==> config.mk <==
export PLATFORM = asap7
export DESIGN_NAME = ctu_top_topo
export DESIGN_NICKNAME = d
export VERILOG_FILES = /design/src/rtl/ctu_top_topo.sv
export SDC_FILE = /design/constraint.sdc
export NUM_CORES = 1
export LEC_CHECK = 0
export BUFFER_PORTS_ARGS = -buffer_cell BUFx4_ASAP7_75t_R
export CAP_MARGIN = 15
export CORE_ASPECT_RATIO = 1.2
export CORE_MARGIN = 3
export CORE_UTILIZATION = 35
export CORNER = TC
export CTS_BUF_LIST = BUFx16f_ASAP7_75t_R
export DETAILED_ROUTE_END_ITERATION = 8
export GPL_TIMING_DRIVEN = 1
export PLACE_DENSITY_LB_ADDON = 0.12
export SLEW_MARGIN = 20
export SYNTH_ARGS = -nofsm -noshare
export SYNTH_HDL_FRONTEND = slang
export SYNTH_SLANG_ARGS = --single-unit
==> constraint.sdc <==
# times in ps, capacitances in fF
create_clock -name clk -period 428 [get_ports clk]
set_input_delay 128.4 -clock clk [delete_from_list [all_inputs] [get_ports clk]]
set_output_delay 128.4 -clock clk [all_outputs]
set_load 2 [all_outputs]
==> src/rtl/ctu_top_topo.sv <==
// rtl/ctu_top_topo.sv - count-up mm:ss BCD timer with a minute limit and optional free-run wrap
module ctu_top_topo #(
    parameter int unsigned CLK_DIV       = 50_000_000,
    parameter bit          FREE_RUN_WRAP = 1'b1
) (
    input  logic       clk,
    input  logic       rst,
    input  logic       cnt_en,
    input  logic       load,
    input  logic [7:0] min_limit,
    output logic [7:0] xmin,
    output logic [7:0] xsec,
    output logic       sec_tick,
    output logic       wrap,
    output logic       time_up
);

    localparam int unsigned PW = (CLK_DIV > 2) ? $clog2(CLK_DIV) : 1;
    localparam logic [PW-1:0] PRESC_MAX = PW'(CLK_DIV - 1);

    typedef enum logic [1:0] {
        IDLE = 2'd0,
        RUN  = 2'd1,
        DONE = 2'd2
    } state_t;

    state_t        state_q, state_d;
    logic [PW-1:0] presc_q, presc_d;
    logic [7:0]    xmin_q, xmin_d;
    logic [7:0]    xsec_q, xsec_d;
    logic [7:0]    limit_q, limit_d;
    logic          sec_tick_q, sec_tick_d;
    logic          wrap_q, wrap_d;
    logic          time_up_q, time_up_d;

    function automatic logic [3:0] clamp_digit(input logic [3:0] d);
        return (d > 4'd9) ? 4'd9 : d;
    endfunction

    // Two-digit BCD increment; callers handle the 59 and 99 rollovers themselves.
    function automatic logic [7:0] bcd_inc(input logic [7:0] v);
        if (v[3:0] == 4'd9) begin
            return {v[7:4] + 4'd1, 4'd0};
        end
        return {v[7:4], v[3:0] + 4'd1};
    endfunction

    always_comb begin
        state_d    = state_q;
        presc_d    = presc_q;
        xmin_d     = xmin_q;
        xsec_d     = xsec_q;
        limit_d    = limit_q;
        time_up_d  = time_up_q;
        sec_tick_d = 1'b0;
        wrap_d     = 1'b0;

        if (load) begin
            state_d   = IDLE;
            presc_d   = '0;
            xmin_d    = 8'h00;
            xsec_d    = 8'h00;
            time_up_d = 1'b0;
            limit_d   = {clamp_digit(min_limit[7:4]), clamp_digit(min_limit[3:0])};
        end else begin
            case (state_q)
                IDLE: begin
                    if (cnt_en && (FREE_RUN_WRAP || (limit_q != 8'h00))) begin
                        state_d = RUN;
                    end
                end
                RUN: begin
                    if (cnt_en) begin
                        if (presc_q == PRESC_MAX) begin
                            presc_d    = '0;
                            sec_tick_d = 1'b1;
                            if (xsec_q == 8'h59) begin
                                xsec_d = 8'h00;
                                if (xmin_q == 8'h99) begin
                                    xmin_d = 8'h00;
                                    wrap_d = 1'b1;
                                end else begin
                                    xmin_d = bcd_inc(xmin_q);
                                end
                            end else begin
                                xsec_d = bcd_inc(xsec_q);
                            end
                            // Compare against the value being written so DONE lands on the final tick.
                            if ((limit_q != 8'h00) && (xmin_d == limit_q) && (xsec_d == 8'h00)) begin
                                state_d   = DONE;
                                time_up_d = 1'b1;
                            end
                        end else begin
                            presc_d = presc_q + PW'(1);
                        end
                    end
                end
                DONE: begin
                    state_d = DONE;
                end
                default: begin
                    state_d = IDLE;
                end
            endcase
        end
    end

    always_ff @(posedge clk) begin
        if (rst) begin
            state_q    <= IDLE;
            presc_q    <= '0;
            xmin_q     <= 8'h00;
            xsec_q     <= 8'h00;
            limit_q    <= 8'h00;
            sec_tick_q <= 1'b0;
            wrap_q     <= 1'b0;
            time_up_q  <= 1'b0;
        end else begin
            state_q    <= state_d;
            presc_q    <= presc_d;
            xmin_q     <= xmin_d;
            xsec_q     <= xsec_d;
            limit_q    <= limit_d;
            sec_tick_q <= sec_tick_d;
            wrap_q     <= wrap_d;
            time_up_q  <= time_up_d;
        end
    end

    assign xmin     = xmin_q;
    assign xsec     = xsec_q;
    assign sec_tick = sec_tick_q;
    assign wrap     = wrap_q;
    assign time_up  = time_up_q;

endmodule

[After elaboration in Yosys (flattened, before gate mapping)]
Cells that the tools add are included.
Cells by class
  equal/unequal tests: 12
  reductions and logical operators: 12
  $lt $le $gt $ge: 2
  add/subtract/negate cells: 5
  mux-type cells: 38
  bitwise logic cells: 4
Operator list (count)
  $mux 8: 15
  $add 26x1->26 const B: 1
  $eq 26x26->1 const B: 1
  $mux 26: 1
  $add 4x1->4 const B: 4
  $mux 1: 15
  $eq 4x4->1 const B: 2
  $eq 8x7->1 const B: 1
  $eq 8x8->1: 1
  $eq 8x8->1 const B: 1
  $gt 4x4->1 const B: 2
  $logic_not 8->1: 1
  $mux 2: 4
  $mux 4: 2
  $ne 2x2->1 const B: 4
  $reduce_and 4->1: 2
  $reduce_bool 8->1: 1
  $pmux 2 s3: 1
  $reduce_or 6->1: 1
  $not 1->1: 4
  $reduce_or 4->1: 1
  $reduce_and 3->1: 1
  $eq 2x1->1 const B: 1
  $eq 2x2->1 const B: 1
  4 further kinds: 5
Storage, ports and cells
  bits of input ports: 12
  register bits after elaboration: 55
  word-level logic and storage cells: 81
  output and inout port bits: 19

[Longest topological paths before layout]
Gate-level depths: netlist of the first run.
  word-level depth: 22
  depth in mapped cells: 9
  depth with buffers taken out: 7

[Worst setup path before layout of the first run]
Ideal clock, no wire load.
  kind: input port to flip-flop
  start point: input port cnt_en
  end point: register presc_q[19]
  stages: 7
  data required time: 413.1 ps
  buffers on the path: 0
  setup slack: 18.1 ps
  data arrival time: 395.0 ps
  setup time: 14.9 ps
  cell sequence: INVx1 OR3x1 OR5x1 OR4x1 OR4x1 XOR2x2 AND2x4
On the way
  cells in the longest elaborated chain, start to end: 1
Ends and longest elaborated chain
  from (decl): RTL line 8  | input logic cnt_en,
  $reduce_and 2->1 (no source line)
  to (signal assigned): RTL line 120  | presc_q <= presc_d;
  to (decl): RTL line 28  | logic [PW-1:0] presc_q, presc_d;
Every way passes these cells.
A chain may end at the register's enable or synchronous reset.

[Worst setup path in the final report of the first run]
  start point: register presc_q[0]
  end point: register presc_q[14]
On the way
  cells in the longest elaborated chain, start to end: 2
  elaborated cells between the ends (all ways): 3
Ends and longest elaborated chain
  $add 26x1->26 / $eq 26x26->1 (equally long branches): RTL line 94, 74
  $mux 26 (*): RTL line 74  | if (presc_q == PRESC_MAX) begin
Mark *: on every way between the ends. The rest lies on a longest branch, timed or not.

==> summary.md, run 1 <==
| Metric | Value |
|---|---|
| Slew HR | `0.7057` |
| Max_cap viols | `0` |
| Critical Path Start Type | `register` |
| CTS H-Tree Depth | `2` |
| Adder-Cell Fraction of Synth Area | `0` |
| Final min period | `about 390 ps` |
| Storage cell area | `16.04 sq um` |
| Total congestion overflow | `0` |
| # diodes | `0` |
| # clock sinks | `55` |
| Vias in the first global route | `around 3200` |
| RSZ-0062 raised after global routing | `false` |
| TritonCTS buffer count | `5` |
| Ys Warns | `1` |
| Worst Path Max Fanout | `6` |
| Die Ht | `between 15 and 20 um` |
| Final Setup Violations | `0` |
| Area of the multi-input gates | `28.58 sq um` |
| Fraction of layout cells with a size suffix above 1 | `0.3318` |
| Routed length per placed instance | `1.953 um` |
| Synth-to-layout area growth | `15.85%` |
| Final hold violations | `0` |
| Critical path endpoint category | `register` |
| Placed Cells incl. Taps | `506` |
| Die footprint | `~310 sq um` |
| Mapped Cells | `390` |
| Reg-to-reg slack, setup | `approximately 40 ps` |
| Routed wire length | `about 1000 um` |
| Antenna viol nets, final | `0` |
| Part of the cycle the worst path needs | `0.9056` |
| Post-Synthesis Mean Instance Area | `0.1234 sq um` |
| Layout Nets | `433` |
| Peak supply drop | `between 2 and 3 mV` |
| Clk Latency, worst-skew pair | `about 43 ps` |
| Clock transition at the registers of the reported paths | `13 ps` |
| Total global-route track usage | `0.03772` |
| Largest net degree at the start of global routing | `17` |
| Via count | `approximately 3500` |
| Worst Path Required | `about 460 ps` |
| Fill cells | `675` |
| Chip width | `16.70 um` |
| Post-synthesis cell type count | `31` |
| Initial Util | `0.3642` |
| Maximum clock path buffer count | `2` |
| Slew Viols, Final | `0` |
| Layout Cells excl Fill | `roughly 510` |
| P_leak | `55.73 nW` |
| Post-synthesis xor/xnor area fraction | `0.09000` |
| Largest family of logic cells by synthesized area | `simple AND/OR/NAND/NOR gates` |
| Seq/Total Area, Yosys | `0.3333` |
| Leading cell type in the layout, fill and taps excluded | `DFFHQNx1` |
| Critical path class | `register to register` |
| Worst min-delay path category | `register to register` |
| Routability congestion estimate | `about 0.51` |
| R2R Path Start | `presc_q[0]` |
| Reg-to-Reg End | `presc_q[14]` |
| IO buf count | `30` |
| Arr. time, crit path | `between 400 and 500 ps` |
| # IOs | `31` |
| Simple-Gate Fraction of Synth Area | `0.3570` |
| Clock Skew | `4.257 ps` |
| Status | `finished clean` |
| DR DRC count | `0` |
| Syn nets | `roughly 400` |
| Power, Total | `~0.00033 W` |
| Least-Margin Pin Slew | `between 90 and 100 ps` |
| CTS resizes | `0` |
| CTS Hold Buffers Added | `0` |
| Yosys reg bits | `between 50 and 60` |
| R2r worst-path depth | `8` |
| First-pass GRT wire length | `around 1600 um` |
| PD cells | `5970 nW/um^2` |
| Detailed Route Iter0 Violations | `77` |
| Clk root buf | `BUFx16f` |
| Vias per Instance | `about 6.7` |
| Setup TNS | `0 ps` |
| HP Start | `state_q[0]` |
| Hold path cells | `1` |
| CTS tree | `built` |
| Hold EP | `state_q[1]` |
| Fmax | `~2600 MHz` |
| Compound-cell area share of the yosys netlist | `0.1470` |
| HPWL Detailed | `772.2 um` |
| Synthesized cell area | `about 48 sq um` |
| Most frequent cells in the layout | `DFFHQNx1, INVx1, OR3x1, BUFx4, AND3x1` |
| # rows | `between 40 and 50` |
| Setup bufs post-CTS | `0` |
| Core footprint | `about 130 sq um` |
| Drt first pass iters | `4` |
==> routing by layer <==
layer,up-vias,GRT usage,part of all wire,wire (um)
M1,1435,-,-,-
M5,0,0.01010,0.019,19
M2,1898,0.07623,0.38,384
M7,-,0,0,0
M4,23,0.01697,0.080,80
M6,0,0,0,0
M3,113,0.07848,0.52,519
==> area by class of cell <==
class                           instances  share of cell area
Inverter                               43             0.03400
Timing Repair Buffer                   46             0.08109
Multi-Input combinational cell        270              0.5127
Sequential cell                        55              0.2877
Clock inverter                          2            0.001831
Tap cell                               92             0.04813
Clock buffer                            6             0.03453
==> kinds of logic after synthesis <==
group | after synthesis
AND/OR/NAND/NOR | 180
buffers and inverters | 65
flip-flops | 55
AO/OA/AOI/OAI | 63
XOR/XNOR | 27
==> critical path, cell delays in order, from the launching register on <==
cell and delay (ps):
DFFHQNx1 64, OR4x1 44, OR4x1 54, OR5x1 55, BUFx3 25, OR4x1 47, OR2x2 32, XOR2x2 34
AND2x2 19
==> synth_stat cells (all sizes together) <==
cell | instances | area, sq um
AND3 | 30 | 2.639
NOR2 | 12 | 1.050
AOI21 | 3 | 0.3499
OR5 | 16 | 1.866
AO221 | 1 | 0.1458
AND4 | 6 | 0.6124
OAI21 | 14 | 1.633
XOR2 | 8 | 1.283
NAND3 | 2 | 0.3208
AND2 | 16 | 1.458
AO21 | 9 | 0.7873
AO32 | 2 | 0.2333
NOR3 | 3 | 0.4811
OR2 | 12 | 1.050
DFFHQN | 55 | 16.04
AOI211 | 1 | 0.1750
OR3 | 30 | 2.624
OA21 | 16 | 1.633
AO22 | 1 | 0.1312
NAND2 | 27 | 2.362
AOI22 | 1 | 0.1458
AOI221 | 1 | 0.2041
BUF | 22 | 1.604
OA211 | 14 | 1.633
OR4 | 22 | 2.245
XNOR2 | 19 | 3.047
INV | 43 | 1.895
AND5 | 4 | 0.4666
==> worst max path at each step <==
stage,startpoint,endpoint,slack [ps],depth (start not counted)
2_1_floorplan,cnt_en,presc_q[19],18,7
3_3_place_gp,cnt_en,presc_q[19],8,8
3_5_place_dp,cnt_en,presc_q[14],6,9
4_1_cts,presc_q[0],presc_q[14],40,8
5_1_grt,presc_q[0],presc_q[14],28,8
6_report,presc_q[0],presc_q[14],40,8
==> per-stage QoR <==
step                      hold WS [ps]  setup WS (ps)  utilization  area, sq um
after floorplan                  64.37          18.14            -        48.11
after global placement           67.25          8.244       0.4065        53.71
after detailed placement         67.38          5.527       0.4065        53.71
after CTS                        66.52          39.93       0.4219        55.74
after global routing             68.53          28.37       0.4219        55.74
final                            65.71          40.42       0.4219        55.74
==> report_power, final <==
group	internal [W]	total (W)	switching, W
registers	0.000155	0.000157	0.00000223
logic	0.0000102	0.0000184	0.00000816
clock network	0.0000978	0.000157	0.0000596
==> registers in the layout, summed over array words and instances (netlist names) <==
signal	count
limit_q	8
presc_q	26
sec_tick	1
state_q	2
time_up	1
wrap	1
xmin	8
xsec	8
No activity file was read; power rests on OpenSTA's default activity.
==> run 2: changes to the inputs <==
CORE_ASPECT_RATIO = 1.1   (was 1.2)
==> summary.md, run 2 (synthesis results as in run 1) <==
| Metric | Value |
|---|---|
| Total global-route track usage | `0.03958` |
| Maximum clock path buffer count | `2` |
| Drt first pass iters | `2` |
| Slew Viols, Final | `0` |
| Worst Path Buf+Inv | `0` |
| Routed wire length | `a little over 1000 um` |
| Setup TNS | `0 ps` |
| Worst min-delay path category | `register to register` |
| Largest register FFs | `26` |
| Critical path class | `register to register` |
| DR DRC count | `0` |
| Detailed Route Iter0 Violations | `between 60 and 70` |
| Placed Area | `roughly 54 sq um` |
| Die Ht | `18.30 um` |
| # IOs | `31` |
| PD cells | `approximately 6000 nW/um^2` |
| Max_cap viols | `0` |
| Initial Util | `0.3641` |
| Via count | `3504` |
| Die footprint | `314.3 sq um` |
| Critical Path Start Type | `register` |
| Critical path's largest stage delay | `64 ps` |
| Part of the cycle the worst path needs | `0.9123` |
| Worst Path Required | `between 400 and 500 ps` |
| CTS resizes | `0` |
| Setup bufs post-CTS | `0` |
| Least-Margin Pin Slew | `around 95 ps` |
| Core footprint | `132.2 sq um` |
| CP top delay family | `simple AND/OR/NAND/NOR gates` |
| Total congestion overflow | `0` |
| RSZ-0062 raised after global routing | `false` |
| P_leak | `roughly 56 nW` |
| HPWL Detailed | `between 700 and 800 um` |
| Fraction of layout cells with a size suffix above 1 | `0.3388` |
| Routed length per placed instance | `between 2 and 2.5 um` |
| Slew HR | `0.7045` |
| Most flops, register | `presc_q` |
| Status | `finished clean` |
| Clock transition at the registers of the reported paths | `about 13 ps` |
| Layout Nets | `436` |
| CTS tree | `built` |
| Clk Latency, worst-skew pair | `approximately 43 ps` |
| Chip width | `17.18 um` |
| # diodes | `0` |
| Final hold violations | `0` |
| Vias in the first global route | `~3200` |
| # rows | `44` |
| Vias per Instance | `roughly 6.8` |
| Post-route design area | `55.87 sq um` |
| Critical path endpoint category | `register` |
| Clk root buf | `BUFx16f` |
| TritonCTS buffer count | `5` |
| # clock sinks | `55` |
| Synth-to-layout area growth | `16.12%` |
| Critical path's most frequent cell | `OR4x1` |
| Largest net degree at the start of global routing | `18` |
| First-pass GRT wire length | `about 1600 um` |
| CP max stage cell | `DFFHQNx1` |
| Fmax | `around 2600 MHz` |
| Worst Path Max Fanout | `6` |
| Final min period | `between 300 and 400 ps` |
| Final Setup Violations | `0` |
| Routability congestion estimate | `around 0.53` |
| Leading cell type in the layout, fill and taps excluded | `DFFHQNx1` |
| CTS H-Tree Depth | `2` |
| Peak supply drop | `4.143 mV` |
| Antenna viol nets, final | `0` |
| Arr. time, crit path | `approximately 420 ps` |
| Most frequent cells in the layout | `DFFHQNx1, INVx1, OR3x1, BUFx4, AND3x1` |
| Clock Skew | `2.681 ps` |
| CTS Hold Buffers Added | `0` |
| IO buf count | `30` |
| Crit-path cells | `OR4x1 > OR4x1 > OR5x1 > OR4x1 > OR4x1 > XOR2x2 > AND2x4` |
[run 2: layout make-up]
type                       instances  area, sq um
sequential                        55        16.04
clock inverter                     2       0.1458
timing repair buffer              49        4.724
multi-input combinational        270        28.58
inverter                          43        1.895
tap                               88        2.566
fill                             682        76.28
clock buffer                       6        1.925
[run 2: worst paths after layout]
| kind | startpoint | to | slack (ps) | depth (start not counted) |
|---|---|---|---|---|
| hold reg to reg | presc_q[15] | presc_q[15] | 66 | 2 |
| hold / removal | presc_q[15] | presc_q[15] | 66 | 2 |
| setup reg to reg | presc_q[0] | presc_q[19] | 38 | 7 |
| setup / recovery | presc_q[0] | presc_q[19] | 38 | 7 |
[run 2: tightest hold or removal path: stages (launching register included)]
cell and delay (ps):
DFFHQNx1 53, OAI21x1 10, AND3x1 17
[run 2: routing by layer]
layer  GRT usage  up-vias  wire [um]
M6             0        0          0
M4       0.01866       24         79
M1             -     1441          -
M2       0.08285     1916        417
M5       0.01173        0         26
M3       0.07848      123        512
M7             0        -          0
[run 2: metrics by stage]
step	instances	total power [W]	hold WS, ps	setup WS [ps]	utilization
CTS	513	0.0003370	66.80	38.28	0.4228
detailed placement	505	0.0001801	66.52	7.841	0.4071
finish	513	0.0003340	66.47	37.53	0.4228
floorplan	390	0.0001752	64.37	18.14	-
global route	513	0.0003423	69.54	27.06	0.4228
global placement	505	0.0001801	67.12	11.64	0.4071
[run 2: report_power, final]
part / internal [W] / switching (W)
logic: 0.0000102 / 0.00000828
registers: 0.000155 / 0.00000217
clock network: 0.0000986 / 0.0000598
total: 0.000264 / 0.0000702
